**src/rtl/lieat_ifu_bpu_if.sv**
```systemverilog
// Fetch-side branch prediction bus: fetch lookup, execute-stage branch
// resolution and the redirect toward the fetch PC generator.
interface lieat_ifu_bpu_if #(
   parameter int XLEN    = 32,
   parameter int BHT_IDX = 5
);
   // fetch lookup request
   logic               ifu_req_valid;
   logic               ifu_req_ready;
   logic [XLEN-1:0]    ifu_req_pc;
   logic               ifu_req_bxx;
   logic [XLEN-1:0]    ifu_req_imm;
   // registered prediction
   logic               ifu_rsp_valid;
   logic               ifu_rsp_ready;
   logic               ifu_rsp_taken;
   logic [XLEN-1:0]    ifu_rsp_pc;
   // branch resolution from execute
   logic               bjp_prdt_en;
   logic [BHT_IDX-1:0] bjp_prdt_index;
   logic               bjp_prdt_res;
   logic               bjp_prdt_flush;
   logic [XLEN-1:0]    bjp_prdt_pc;
   // redirect toward the PC generator
   logic               bpu_redirect_valid;
   logic               bpu_redirect_ready;
   logic [XLEN-1:0]    bpu_redirect_pc;
   logic [31:0]        bpu_mispred_cnt;

   // environment side: fetch, execute and PC generator
   modport master (
      output ifu_req_valid, ifu_req_pc, ifu_req_bxx, ifu_req_imm,
      input  ifu_req_ready,
      input  ifu_rsp_valid, ifu_rsp_taken, ifu_rsp_pc,
      output ifu_rsp_ready,
      output bjp_prdt_en, bjp_prdt_index, bjp_prdt_res, bjp_prdt_flush, bjp_prdt_pc,
      input  bpu_redirect_valid, bpu_redirect_pc, bpu_mispred_cnt,
      output bpu_redirect_ready
   );

   // predictor side
   modport slave (
      input  ifu_req_valid, ifu_req_pc, ifu_req_bxx, ifu_req_imm,
      output ifu_req_ready,
      output ifu_rsp_valid, ifu_rsp_taken, ifu_rsp_pc,
      input  ifu_rsp_ready,
      input  bjp_prdt_en, bjp_prdt_index, bjp_prdt_res, bjp_prdt_flush, bjp_prdt_pc,
      output bpu_redirect_valid, bpu_redirect_pc, bpu_mispred_cnt,
      input  bpu_redirect_ready
   );
endinterface

```
**src/rtl/lieat_ifu_bpu.sv**
```systemverilog
// Bimodal branch predictor: 2-bit saturating counter table indexed by
// pc[BHT_IDX+1:2], one registered lookup per cycle, training from resolved
// branches with same-cycle bypass, and a held misprediction redirect.
module lieat_ifu_bpu #(
   parameter int XLEN    = 32,
   parameter int BHT_IDX = 5
) (
   input logic          clock,
   input logic          reset,
   lieat_ifu_bpu_if.slave bus
);
   localparam int DEPTH = 1 << BHT_IDX;

   // Saturating step of a 2-bit direction counter.
   function automatic logic [1:0] sat_step(input logic [1:0] c, input logic up);
      if (up) return (c == 2'b11) ? c : c + 2'b01;
      else    return (c == 2'b00) ? c : c - 2'b01;
   endfunction

   logic [1:0]         ctr_q [DEPTH];
   logic [1:0]         ctr_d [DEPTH];
   logic               rsp_valid_q, rsp_valid_d;
   logic               rsp_taken_q, rsp_taken_d;
   logic [XLEN-1:0]    rsp_pc_q, rsp_pc_d;
   logic               redir_valid_q, redir_valid_d;
   logic [XLEN-1:0]    redir_pc_q, redir_pc_d;
   logic [31:0]        cnt_q, cnt_d;

   logic               req_ready;
   logic               accept;
   logic [BHT_IDX-1:0] lk_idx;
   logic [1:0]         lk_ctr;
   logic               lk_taken;
   logic [XLEN-1:0]    lk_pc;

   // Fetch is stalled while a redirect is owed, during a flush, or while the
   // response slot is occupied and not being drained.
   assign req_ready = ~redir_valid_q & ~bus.bjp_prdt_flush
                    & (~rsp_valid_q | bus.ifu_rsp_ready);
   assign accept    = bus.ifu_req_valid & req_ready;

   // Table training; ctr_d is also the bypassed view used by the lookup.
   always_comb begin
      ctr_d = ctr_q;
      if (bus.bjp_prdt_en)
         ctr_d[bus.bjp_prdt_index] = sat_step(ctr_q[bus.bjp_prdt_index], bus.bjp_prdt_res);
   end

   // Lookup: direction from counter MSB, target from predecoded offset.
   always_comb begin
      lk_idx   = bus.ifu_req_pc[BHT_IDX+1:2];
      lk_ctr   = ctr_d[lk_idx];
      lk_taken = bus.ifu_req_bxx & lk_ctr[1];
      lk_pc    = lk_taken ? bus.ifu_req_pc + bus.ifu_req_imm
                          : bus.ifu_req_pc + XLEN'(4);
   end

   // Response slot, redirect register and mispredict counter next state.
   always_comb begin
      rsp_valid_d = rsp_valid_q;
      rsp_taken_d = rsp_taken_q;
      rsp_pc_d    = rsp_pc_q;
      if (bus.bjp_prdt_flush) begin
         rsp_valid_d = 1'b0;
      end else if (accept) begin
         rsp_valid_d = 1'b1;
         rsp_taken_d = lk_taken;
         rsp_pc_d    = lk_pc;
      end else if (bus.ifu_rsp_ready) begin
         rsp_valid_d = 1'b0;
      end

      redir_valid_d = redir_valid_q;
      redir_pc_d    = redir_pc_q;
      if (bus.bjp_prdt_flush) begin
         // newest flush wins, even against a completing handshake
         redir_valid_d = 1'b1;
         redir_pc_d    = bus.bjp_prdt_pc;
      end else if (redir_valid_q & bus.bpu_redirect_ready) begin
         redir_valid_d = 1'b0;
      end

      cnt_d = cnt_q + {31'd0, bus.bjp_prdt_flush};
   end

   // State registers, asynchronously reset.
   always_ff @(posedge clock or posedge reset) begin
      if (reset) begin
         for (int i = 0; i < DEPTH; i++) ctr_q[i] <= 2'b01;
         rsp_valid_q   <= 1'b0;
         rsp_taken_q   <= 1'b0;
         rsp_pc_q      <= '0;
         redir_valid_q <= 1'b0;
         redir_pc_q    <= '0;
         cnt_q         <= '0;
      end else begin
         ctr_q         <= ctr_d;
         rsp_valid_q   <= rsp_valid_d;
         rsp_taken_q   <= rsp_taken_d;
         rsp_pc_q      <= rsp_pc_d;
         redir_valid_q <= redir_valid_d;
         redir_pc_q    <= redir_pc_d;
         cnt_q         <= cnt_d;
      end
   end

   assign bus.ifu_req_ready      = req_ready;
   assign bus.ifu_rsp_valid      = rsp_valid_q;
   assign bus.ifu_rsp_taken      = rsp_taken_q;
   assign bus.ifu_rsp_pc         = rsp_pc_q;
   assign bus.bpu_redirect_valid = redir_valid_q;
   assign bus.bpu_redirect_pc    = redir_pc_q;
   assign bus.bpu_mispred_cnt    = cnt_q;
endmodule

```
**src/flat_wrapper.sv**
```systemverilog
// flat-port wrapper written by rule: the top's interface ports become plain ports
module lieat_ifu_bpu_flat 
#(
   parameter int XLEN    = 32,
   parameter int BHT_IDX = 5
)
  (clock, reset, bus_ifu_req_valid, bus_ifu_req_pc, bus_ifu_req_bxx, bus_ifu_req_imm, bus_ifu_req_ready, bus_ifu_rsp_valid, bus_ifu_rsp_taken, bus_ifu_rsp_pc, bus_ifu_rsp_ready, bus_bjp_prdt_en, bus_bjp_prdt_index, bus_bjp_prdt_res, bus_bjp_prdt_flush, bus_bjp_prdt_pc, bus_bpu_redirect_valid, bus_bpu_redirect_pc, bus_bpu_mispred_cnt, bus_bpu_redirect_ready);
  lieat_ifu_bpu_if #(.XLEN(XLEN), .BHT_IDX(BHT_IDX)) bus_i ();
  input logic clock;
  input logic reset;
  input wire logic [$bits(bus_i.ifu_req_valid)-1:0] bus_ifu_req_valid;
  input wire logic [$bits(bus_i.ifu_req_pc)-1:0] bus_ifu_req_pc;
  input wire logic [$bits(bus_i.ifu_req_bxx)-1:0] bus_ifu_req_bxx;
  input wire logic [$bits(bus_i.ifu_req_imm)-1:0] bus_ifu_req_imm;
  output wire logic [$bits(bus_i.ifu_req_ready)-1:0] bus_ifu_req_ready;
  output wire logic [$bits(bus_i.ifu_rsp_valid)-1:0] bus_ifu_rsp_valid;
  output wire logic [$bits(bus_i.ifu_rsp_taken)-1:0] bus_ifu_rsp_taken;
  output wire logic [$bits(bus_i.ifu_rsp_pc)-1:0] bus_ifu_rsp_pc;
  input wire logic [$bits(bus_i.ifu_rsp_ready)-1:0] bus_ifu_rsp_ready;
  input wire logic [$bits(bus_i.bjp_prdt_en)-1:0] bus_bjp_prdt_en;
  input wire logic [$bits(bus_i.bjp_prdt_index)-1:0] bus_bjp_prdt_index;
  input wire logic [$bits(bus_i.bjp_prdt_res)-1:0] bus_bjp_prdt_res;
  input wire logic [$bits(bus_i.bjp_prdt_flush)-1:0] bus_bjp_prdt_flush;
  input wire logic [$bits(bus_i.bjp_prdt_pc)-1:0] bus_bjp_prdt_pc;
  output wire logic [$bits(bus_i.bpu_redirect_valid)-1:0] bus_bpu_redirect_valid;
  output wire logic [$bits(bus_i.bpu_redirect_pc)-1:0] bus_bpu_redirect_pc;
  output wire logic [$bits(bus_i.bpu_mispred_cnt)-1:0] bus_bpu_mispred_cnt;
  input wire logic [$bits(bus_i.bpu_redirect_ready)-1:0] bus_bpu_redirect_ready;
  assign bus_i.ifu_req_valid = bus_ifu_req_valid;
  assign bus_i.ifu_req_pc = bus_ifu_req_pc;
  assign bus_i.ifu_req_bxx = bus_ifu_req_bxx;
  assign bus_i.ifu_req_imm = bus_ifu_req_imm;
  assign bus_ifu_req_ready = bus_i.ifu_req_ready;
  assign bus_ifu_rsp_valid = bus_i.ifu_rsp_valid;
  assign bus_ifu_rsp_taken = bus_i.ifu_rsp_taken;
  assign bus_ifu_rsp_pc = bus_i.ifu_rsp_pc;
  assign bus_i.ifu_rsp_ready = bus_ifu_rsp_ready;
  assign bus_i.bjp_prdt_en = bus_bjp_prdt_en;
  assign bus_i.bjp_prdt_index = bus_bjp_prdt_index;
  assign bus_i.bjp_prdt_res = bus_bjp_prdt_res;
  assign bus_i.bjp_prdt_flush = bus_bjp_prdt_flush;
  assign bus_i.bjp_prdt_pc = bus_bjp_prdt_pc;
  assign bus_bpu_redirect_valid = bus_i.bpu_redirect_valid;
  assign bus_bpu_redirect_pc = bus_i.bpu_redirect_pc;
  assign bus_bpu_mispred_cnt = bus_i.bpu_mispred_cnt;
  assign bus_i.bpu_redirect_ready = bus_bpu_redirect_ready;
  lieat_ifu_bpu #(.XLEN(XLEN), .BHT_IDX(BHT_IDX)) u_core (.clock(clock), .reset(reset), .bus(bus_i));
endmodule
```
**config.mk**
```make
export PLATFORM = ihp-sg13g2
export DESIGN_NAME = lieat_ifu_bpu_flat
export DESIGN_NICKNAME = d
export VERILOG_FILES = /design/src/rtl/lieat_ifu_bpu_if.sv /design/src/rtl/lieat_ifu_bpu.sv /design/src/flat_wrapper.sv
export SDC_FILE = /design/constraint.sdc
export NUM_CORES = 1
export LEC_CHECK = 0
export BUFFER_PORTS_ARGS = -buffer_cell sg13g2_buf_4
export CORE_MARGIN = 20
export CORE_UTILIZATION = 45
export DETAILED_ROUTE_END_ITERATION = 6
export GPL_TIMING_DRIVEN = 0
export PLACE_DENSITY = 0.7
export SYNTH_ARGS = -nofsm -noshare
export SYNTH_HDL_FRONTEND = slang
export SYNTH_SLANG_ARGS = --single-unit
```
**constraint.sdc**
```tcl
create_clock -name clock -period 3.5 [get_ports clock]
set_input_delay 0.525 -clock clock [delete_from_list [all_inputs] [get_ports clock]]
set_output_delay 0.525 -clock clock [all_outputs]
set_load 0.1 [all_outputs]
```
==> flow_summary.toml, run 1 <==
[worst_setup_path]
timing.critical_path.buf_inv = 12
cp-startpoint = "bus_bjp_prdt_index[0]"
cp_slowest_cell = "mux2_1"
timing.critical_path.arrival_ns = 3.58
crit-reg2reg-launch = "u_core.ctr_q[50]$_DFF_PP1_"
critical_path.max_fanout = 8
critical_path.max_stage_delay_ns = 0.21
category_of_the_worst_setup_path_launch_point = "input port"
setup.worst_path.end_class = "flip-flop"
worst_ep_required_time_ns = 3.74
setup.worst_path.class = "in2reg"
critical-path-top-delay-family = "buffers and inverters"
critical_path.most_common_cell = "buf_8"

[pwr]
combPwrFrac = 0.244
fin_total_pwr_mw = 6.80
power.switching_fraction = 0.271
power.share.clock = 0.294
leakage_nw = 1260
power.ir.vdd_worst_mv = 7.39
seq_power_share = 0.462
net_switching_mw = 1.84
p_int_mw = 4.96
power.density_nw_per_um2 = 290

[drt]
ratio_of_routed_vias_to_standard_cells = 6.37
drt_drc_violations_left = 0
vias = 9234
antenna_left = 0
route.final.wire_length_um = 44200
drtPass1Iterations = 4
drt_first_iter_violations = 455
routedWlPerCell_um = 30.5

[timing]
setup-violations-final = 0
period_share = 0.955
rsz_0062_raised_after_global_routing = "no"
skew_ns = 0.00702
minimum_period_implied_by_the_final_worst_setup_slack_ns = 3.34
final.setup.worst_slack_ns = 0.157
hold_viol = 0
fanout_violations = 1
max_freq_ghz = 0.299
maxSlewViolCount = 0
max_slew.worst_pin.slew_ns = 0.398
setup_tns_ns = 0
hold-worst-slack_ns = 0.285
slew-limit-headroom = 0.841

[cts]
cts.root.buffer_cell = "buf_8"
cts_tree = "built"
clkTransAtPathRegs_ns = 0.03
clkSinkCount = 163
number_of_buffers_created_by_cts = 49
ctsHtreeMaxLevel = 5
clk_path_buf_depth = 3
clk_latency_ns = 0.37

[synth]
ys_top_cells_by_count = "163 x dfrbpq_1, 122 x mux2_1, 104 x nor2_1"
postSynthNetCount = 1249
synthesis.area_um2 = 18700
yosysWarningCount = 1
synth_largest_area_cell = "dfrbpq_1"
synth.avg_cell_area_um2 = 16.4
syn_inst = 1139
yosys_register_bits = 163
yosys-top-cells-area = "dfrbpq_1 43%, mux2_1 12%, xnor2_1 4.9%, o21ai_1 4.4%, nor2_1 4.0%"
seq_area_frac_synth = 0.428
postSynth.topFlopCell = "dfrbpq_1"
synth_most_common_cell = "dfrbpq_1"
synth_cell_types = 36
yosys.area.top_type_share = 0.428

[die]
chipHeight_um = 244
coreArea_um2 = 40800
tap-cell-count = 0
floorplan.initialDensity = 0.458
die_width_um = 244
rows = 53
io_pins = 210
fp.dieArea_um2 = 59400

[placement]
post_placement_setup_slack_ns = -1.17
hpwl_um = 35600
placement.io_buffers = 177
gp_congestion = 0.572
dp_cells = 1391
placed_cell_area_um2 = 21800

[global_route]
first_global_vias = 9429
global_route_wire_length_before_repair_um = 67000
number_of_antenna_violations_at_the_first_check_in_global_routing = 0
total_gr_overflow = 0
grt_util_all_layers = 0.0983
grt_start_max_net_pins = 17

[layout]
post-route-cell-area_um2 = 23400
fin_util = 0.575
fill_cells = 2176
stdcell_count = 1449
layout-area-overhead-vs-synth_pct = 25.5
multiInputGateArea_um2 = 9380
layout-drive-gt1-share = 0.196
final-seq-area_um2 = 7990
diodes = 0
num-nets-final = 1558

[status]
violations = "max-fanout violations"
run_status = "complete, but fails checks"

[job]
drv.max_cap_violation_count = 0

[min_path]
hold_start = "u_core.bus.ifu_rsp_pc[28]$_DFFE_PP0P_"
hold_path_class = "reg2reg"
==> tightest hold or removal path, delay by kind of cell, from the launching register on <==
kind             cells  cell delay [ns]
AND/OR/NAND/NOR      1             0.04
flip-flops           1             0.18
AO/OA/AOI/OAI        1             0.04
==> sequential cells by signal, indices dropped and copies added (netlist names) <==
signal	flops
u_core.ctr_q	64
u_core.bus.bpu_mispred_cnt	32
u_core.bus.bpu_redirect_pc	32
u_core.bus.ifu_rsp_pc	32
u_core.bus.bpu_redirect_valid	1
u_core.bus.ifu_rsp_taken	1
u_core.bus.ifu_rsp_valid	1
==> per-layer routing <==
layer | GRT usage | vias up | wire [um]
Metal2 | 0.243 | 4264 | 22500
Metal5 | 0 | - | 0
Metal4 | 0.00215 | 0 | 1840
Metal1 | - | 4670 | -
Metal3 | 0.157 | 300 | 19800
==> layout by cell type (no fill, tap or decap), drive strengths merged, types with 4 or more instances in the layout <==
master  synthesis  final
a21o           15     15
a21oi          43     43
a221oi         13     13
a22oi          20     20
and2           26     26
and3            7      7
and4           12     12
buf            95    402
dfrbpq        163    163
inv            49     52
mux2          122    122
mux4            4      4
nand2         101    101
nand2b         17     17
nand3          52     52
nand3b         13     13
nand4          20     20
nor2          107    107
nor2b           9      9
nor3           29     29
nor4           10     10
o21ai          90     90
or2            20     20
xnor2          63     63
xor2           33     33
==> path summary, 6_finish.rpt <==
path	cells after the start	to	slack, ns
max	25	u_core.bus.ifu_rsp_pc[4]$_DFFE_PP0P_	0.16
min	2	u_core.bus.ifu_rsp_pc[28]$_DFFE_PP0P_	0.29
max reg2reg	22	u_core.bus.ifu_rsp_pc[4]$_DFFE_PP0P_	0.58
min reg2reg	2	u_core.bus.ifu_rsp_pc[28]$_DFFE_PP0P_	0.29
max in group asynchronous	6	u_core.ctr_q[25]$_DFF_PP0_	2.24
min in group asynchronous	4	u_core.bus.ifu_rsp_pc[28]$_DFFE_PP0P_	0.70
==> power by group through the flow <==
stage | Combinational (mW) | Sequential [mW] | Clock (mW)
2_1_floorplan | 0.632 | 3.68 | 0
3_3_place_gp | 1.59 | 3.17 | 0
3_5_place_dp | 1.65 | 3.16 | 0
4_1_cts | 1.65 | 3.15 | 2.02
5_1_grt | 1.76 | 3.17 | 2.10
6_report | 1.66 | 3.14 | 2.00
==> repair_timing <==
item	4_1_cts	5_1_grt
resized for setup	13	11
pin swaps	4	4
endpoints found under the setup margin	31	25
setup buffers	3	3
hold buffers	0	0
==> area by class of cell <==
type / count / area share
flip-flops and latches: 163 / 0.341
plain buffers: 95 / 0.0448
inverters: 49 / 0.0115
multi-input cells: 832 / 0.400
repair buffers: 258 / 0.138
clock inverters: 3 / 0.000697
clock buffers: 49 / 0.0642
==> cell families (layout without fill, tap and decap cells) <==
family / Yosys count / count (layout) / share of synthesized area
and+or+nand+nor: 429 / 429 / 0.204
AOI/OAI and AO/OA: 181 / 181 / 0.0966
DFF: 163 / 163 / 0.428
buffers and inverters: 144 / 454 / 0.0706
muxes: 126 / 126 / 0.127
xor gates and xnor gates: 96 / 96 / 0.0746
Note: power is estimated with default switching activity, not from simulation.
==> run 2, diff against run 1 <==
Settings changed: BUFFER_PORTS_ARGS -buffer_cell sg13g2_buf_4 to -buffer_cell sg13g2_buf_2, CAP_MARGIN set to 40.
==> run 2 against run 1 <==
Compared with the run above:
- the flow still finishes with violations (max-fanout violations)
- first-iteration DRC count down 7.5%
- die area stayed put
- cell area is 4.1% lower
- core utilization decreased by 2.4 points
- sequential share of layout area rose by 1.5 points
- wire length shrank 0.86%
- critical endpoint unchanged
- largest power group unchanged
- highest routed layer is now Metal5
==> flow_summary.toml, run 2 (same netlist as run 1, synthesis figures left out) <==
[status]
run_status = "complete, but fails checks"
violations = "max-fanout violations"

[die]
tap-cell-count = 0
die_width_um = 244
chipHeight_um = 244
fp.dieArea_um2 = 59400
rows = 53
io_pins = 210
floorplan.initialDensity = 0.458
coreArea_um2 = 40800

[global_route]
grt_util_all_layers = 0.0966
global_route_wire_length_before_repair_um = 66500
total_gr_overflow = 0
number_of_antenna_violations_at_the_first_check_in_global_routing = 0
grt_start_max_net_pins = 17
first_global_vias = 9448

[timing]
max_freq_ghz = 0.299
fanout_violations = 1
rsz_0062_raised_after_global_routing = "no"
maxSlewViolCount = 0
setup-violations-final = 0
setup_tns_ns = 0
period_share = 0.956
max_slew.worst_pin.slew_ns = 0.373
slew-limit-headroom = 0.851
skew_ns = 0.0197
hold_viol = 0
minimum_period_implied_by_the_final_worst_setup_slack_ns = 3.35

[cts]
clkSinkCount = 163
cts_tree = "built"
clk_latency_ns = 0.37
clk_path_buf_depth = 3
number_of_buffers_created_by_cts = 49
holdBufCountCts = 0
clkTransAtPathRegs_ns = 0.03
cts.root.buffer_cell = "buf_8"
ctsHtreeMaxLevel = 5

[layout]
diodes = 0
layout-drive-gt1-share = 0.195
largest_register_ff_count = 64
largest_register = "u_core.ctr_q"
stdcell_count = 1448
most_frequent_standard_cell_in_the_layout_excluding_fill_and_tap_cells = "buf_2"
fill_cells = 2236
num-nets-final = 1557
layout-area-overhead-vs-synth_pct = 20.3
most-common-layout-cells = "187 x buf_2, 163 x dfrbpq_1, 132 x buf_1"

[pwr]
power.share.clock = 0.297
seq_power_share = 0.469
net_switching_mw = 1.82
power.density_nw_per_um2 = 298
power.ir.vdd_worst_mv = 4.06
combPwrFrac = 0.234
power.switching_fraction = 0.273
leakage_nw = 1290
p_int_mw = 4.87

[worst_setup_path]
worst_r2r_path_depth = 22
critical-path-top-delay-family = "buffers and inverters"
cp_slowest_cell = "mux4_1"
critical_path.most_common_cell = "buf_4"
critical_path.max_fanout = 8
setup.worst_path.class = "in2reg"
setup.worst_path.end_class = "flip-flop"
rr_endpoint = "u_core.bus.ifu_rsp_pc[4]$_DFFE_PP0P_"
ff2ff_setup_slack_ns = 0.51
crit-reg2reg-launch = "u_core.ctr_q[50]$_DFF_PP1_"
timing.critical_path.arrival_ns = 3.58
worst_ep_required_time_ns = 3.73
critical_path.max_stage_delay_ns = 0.21
category_of_the_worst_setup_path_launch_point = "input port"
timing.critical_path.buf_inv = 13

[drt]
drt_first_iter_violations = 421
ratio_of_routed_vias_to_standard_cells = 6.31
routedWlPerCell_um = 30.3
route.final.wire_length_um = 43800
antenna_left = 0
drtPass1Iterations = 5
vias = 9135
drt_drc_violations_left = 0

[min_path]
hold_start = "u_core.bus.bpu_mispred_cnt[31]$_DFF_PP0_"
worst_hold_path.num_cells = 1
hold_path_class = "reg2reg"
hold_worst_path_end = "u_core.bus.bpu_mispred_cnt[31]$_DFF_PP0_"

[job]
drv.max_cap_violation_count = 0

[placement]
dp_cells = 1392
gp_congestion = 0.574
placement.io_buffers = 177
hpwl_um = 35400
==> run 2: cell count changes in the layout (fill, tap and decap cells not counted), sizes merged <==
cell | before | now
buf | 402 | 401
==> run 2: worst max path at each step <==
stage,start,to,cells past startpoint
final,bus_bjp_prdt_index[3],u_core.bus.ifu_rsp_pc[4]$_DFFE_PP0P_,26
after floorplan,bus_bjp_prdt_index[0],u_core.bus.ifu_rsp_pc[4]$_DFFE_PP0P_,20
after global placement,bus_bjp_prdt_index[0],u_core.bus.ifu_rsp_pc[16]$_DFFE_PP0P_,20
after CTS,bus_bjp_prdt_index[3],u_core.bus.ifu_rsp_pc[22]$_DFFE_PP0P_,27
after detailed placement,bus_bjp_prdt_index[0],u_core.bus.ifu_rsp_pc[17]$_DFFE_PP0P_,25
after global routing,bus_bjp_prdt_index[0],u_core.bus.ifu_rsp_pc[15]$_DFFE_PP0P_,25
==> run 2: what timing repair did <==
| action | in CTS | in global routing |
|---|---|---|
| setup endpoints to repair | 31 | 20 |
| setup buffers | 2 | 2 |
| gates resized for setup | 17 | 6 |
| pin swaps | 3 | 4 |
==> run 2: per-layer routing <==
metal,GRT usage,vias up,wire [um]
Metal1,-,4667,-
Metal2,0.238,4237,22600
Metal3,0.157,227,19800
Metal4,0,4,1300
Metal5,0,-,34
==> run 2: final cells by class <==
class | instances | area (um^2) | area share
multi-input combinational | 832 | 9380 | 0.417
sequential | 163 | 7990 | 0.355
timing repair buffer | 257 | 2270 | 0.101
clock buffer | 49 | 1500 | 0.0669
buffer | 95 | 1050 | 0.0468
inverter | 49 | 270 | 0.0120
clock inverter | 3 | 16.3 | 0.000727
==> run 2: power groups by stage <==
stage | clock network (mW) | registers [mW] | logic [mW]
final | 1.99 | 3.13 | 1.57
after global routing | 2.10 | 3.16 | 1.66
after CTS | 2.01 | 3.13 | 1.56
after detailed placement | 0 | 3.15 | 1.55
after global placement | 0 | 3.15 | 1.49
after floorplan | 0 | 3.68 | 0.632
==> run 2: metrics by stage <==
| stage | instance area [um^2] | util | hold slack (ns) | worst slack, ns | total power, mW |
|---|---|---|---|---|---|
| 2_1_floorplan | 18700 | - | 0.273 | 0.749 | 4.31 |
| 3_3_place_gp | 20300 | 0.497 | 0.272 | 0.327 | 4.65 |
| 3_5_place_dp | 20800 | 0.511 | 0.273 | -1.20 | 4.70 |
| 4_1_cts | 22400 | 0.550 | 0.281 | 0.0583 | 6.70 |
| 5_1_grt | 22500 | 0.551 | 0.293 | 0.00428 | 6.92 |
| 6_report | 22500 | 0.551 | 0.276 | 0.153 | 6.69 |
==> run 3, diff against run 2 <==
Settings changed: CELL_PAD_IN_SITES_DETAIL_PLACEMENT set to 1, CELL_PAD_IN_SITES_GLOBAL_PLACEMENT set to 1, CORE_UTILIZATION 45 to 41, PLACE_DENSITY 0.7 to not set, PLACE_DENSITY_LB_ADDON set to 0.1.
==> run 3 against run 2 <==
Compared with the run above:
- the flow still finishes with violations (max-fanout violations)
- cell area hardly changed
- non-clock buffer count is 3 lower
- core utilization is 4.4 points lower
- critical path depth is 1 higher
- via count is 0.32% lower
- cell count is 0.21% lower
- worst hold slack better by 0.0048 ns
- register-to-register slack better by 0.03 ns
- critical path type unchanged
- critical endpoint unchanged
- largest cell class unchanged
- largest power group unchanged
==> flow_summary.toml, run 3 (same netlist as run 1, synthesis figures left out) <==
[status]
run_status = "complete, but fails checks"
violations = "max-fanout violations"

[layout]
num-nets-final = 1554
most_frequent_standard_cell_in_the_layout_excluding_fill_and_tap_cells = "buf_2"
diodes = 0
post-route-cell-area_um2 = 22400
stdcell_count = 1445
most-common-layout-cells = "189 x buf_2, 163 x dfrbpq_1, 129 x buf_1"
layout-area-overhead-vs-synth_pct = 20.2
largest_register_ff_count = 64
fin_util = 0.507
largest_register = "u_core.ctr_q"
layout-drive-gt1-share = 0.197

[worst_setup_path]
category_of_the_worst_setup_path_launch_point = "input port"
timing.critical_path.buf_inv = 14
cp.depth = 27
worst_ep_required_time_ns = 3.73
worst_r2r_path_depth = 22
cp_slowest_cell = "mux4_1"
ff2ff_setup_slack_ns = 0.54
timing.critical_path.arrival_ns = 3.59
critical_path.max_stage_delay_ns = 0.22
rr_endpoint = "u_core.bus.ifu_rsp_pc[4]$_DFFE_PP0P_"
critical-path-top-delay-family = "buffers and inverters"
critical_path.max_fanout = 8
setup.worst_path.class = "in2reg"
critical_path.most_common_cell = "buf_4"
crit-reg2reg-launch = "u_core.ctr_q[24]$_DFF_PP1_"
setup.worst_path.end_class = "flip-flop"

[timing]
minimum_period_implied_by_the_final_worst_setup_slack_ns = 3.36
fanout_violations = 1
skew_ns = 0.0245
period_share = 0.960
slew-limit-headroom = 0.861
rsz_0062_raised_after_global_routing = "no"
max_slew.worst_pin.slew_ns = 0.349
hold_viol = 0
maxSlewViolCount = 0
max_freq_ghz = 0.298
setup_tns_ns = 0
hold-worst-slack_ns = 0.281
setup-violations-final = 0

[global_route]
first_global_vias = 9807
grt_util_all_layers = 0.0973
grt_start_max_net_pins = 17
global_route_wire_length_before_repair_um = 72000
total_gr_overflow = 0
number_of_antenna_violations_at_the_first_check_in_global_routing = 0

[placement]
dp_cells = 1390
gp_congestion = 0.543
placed_cell_area_um2 = 20800
placement.io_buffers = 177
hpwl_um = 38800

[pwr]
leakage_nw = 1390
power.ir.vdd_worst_mv = 10.1
power.density_nw_per_um2 = 300

[drt]
vias = 9106
route.final.wire_length_um = 47900
antenna_left = 0
routedWlPerCell_um = 33.2
drtPass1Iterations = 4
drt_first_iter_violations = 496
ratio_of_routed_vias_to_standard_cells = 6.30
drt_drc_violations_left = 0

[job]
drv.max_cap_violation_count = 0

[die]
die_width_um = 253
tap-cell-count = 0
rows = 55
chipHeight_um = 253
fp.dieArea_um2 = 64200
coreArea_um2 = 44300
io_pins = 210
floorplan.initialDensity = 0.421

[cts]
clk_path_buf_depth = 3
clkTransAtPathRegs_ns = 0.03
clk_latency_ns = 0.38
number_of_buffers_created_by_cts = 49
clkSinkCount = 163
holdBufCountCts = 0
cts_tree = "built"
ctsHtreeMaxLevel = 5
cts.root.buffer_cell = "buf_8"

[min_path]
hold_start = "u_core.bus.ifu_rsp_pc[24]$_DFFE_PP0P_"
hold_worst_path_end = "u_core.bus.ifu_rsp_pc[24]$_DFFE_PP0P_"
hold_path_class = "reg2reg"
worst_hold_path.num_cells = 2
run 3: how the worst max path moves through the flow:
stage	from	end	slack (ns)
2_1_floorplan	bus_bjp_prdt_index[0]	u_core.bus.ifu_rsp_pc[4]$_DFFE_PP0P_	0.75
3_3_place_gp	bus_bjp_prdt_index[4]	u_core.bus.ifu_rsp_pc[12]$_DFFE_PP0P_	0.26
3_5_place_dp	bus_bjp_prdt_index[0]	u_core.bus.ifu_rsp_pc[25]$_DFFE_PP0P_	-1.21
4_1_cts	bus_bjp_prdt_index[3]	u_core.bus.ifu_rsp_pc[4]$_DFFE_PP0P_	0.008
5_1_grt	bus_bjp_prdt_index[3]	u_core.bus.ifu_rsp_pc[5]$_DFFE_PP0P_	0.02
6_report	bus_bjp_prdt_index[3]	u_core.bus.ifu_rsp_pc[4]$_DFFE_PP0P_	0.14
run 3: cell type report:
class | count | area, um^2
Inverter | 49 | 270
Sequential cell | 163 | 7990
Buffer | 95 | 1050
Fill cell | 2959 | 21900
Clock inverter | 3 | 16.3
Clock buffer | 49 | 1500
Multi-Input combinational cell | 832 | 9390
Timing Repair Buffer | 254 | 2230
run 3: layer usage:
metal | track usage | up-vias | wire length [um] | part of all wire
Metal1 | - | 4649 | - | -
Metal2 | 0.247 | 4306 | 26300 | 0.55
Metal3 | 0.152 | 148 | 20700 | 0.43
Metal4 | 0.000538 | 3 | 895 | 0.019
Metal5 | 0 | - | 36 | 0.00075
run 3: worst register-to-register path: stages (launching register included):
cell      delay (ns)
dfrbpq_1        0.18
mux2_1          0.12
nor3_1          0.05
nor4_2          0.20
a21o_1          0.16
buf_4           0.09
buf_2           0.13
and2_1          0.12
buf_2           0.11
and2_1          0.11
buf_8           0.08
buf_4           0.11
a21oi_2         0.07
mux4_1          0.22
a21o_1          0.13
o21ai_1         0.14
buf_8           0.11
buf_8           0.10
buf_16          0.08
buf_4           0.12
mux2_1          0.18
xnor2_1         0.11
o21ai_1         0.09
run 3: metrics by stage:
| stage | total power, mW | worst slack (ns) |
|---|---|---|
| 4_1_cts | 6.75 | 0.00785 |
| 3_3_place_gp | 4.68 | 0.256 |
| 3_5_place_dp | 4.73 | -1.21 |
| 2_1_floorplan | 4.31 | 0.749 |
| 5_1_grt | 6.97 | 0.0160 |
| 6_report | 6.73 | 0.140 |
run 3: timing repair:
action / 4_1_cts / 5_1_grt
endpoints found under the setup margin: 31 / 22
resized for setup: 15 / 9
pin swaps: 0 / 4
cloned: 0 / 0
setup buffers: 0 / 3
run 3: report_power, final:
group          internal [mW]  switching [mW]
registers               2.99           0.150
clock network           1.36           0.652
logic                  0.520            1.06
total                   4.87            1.86
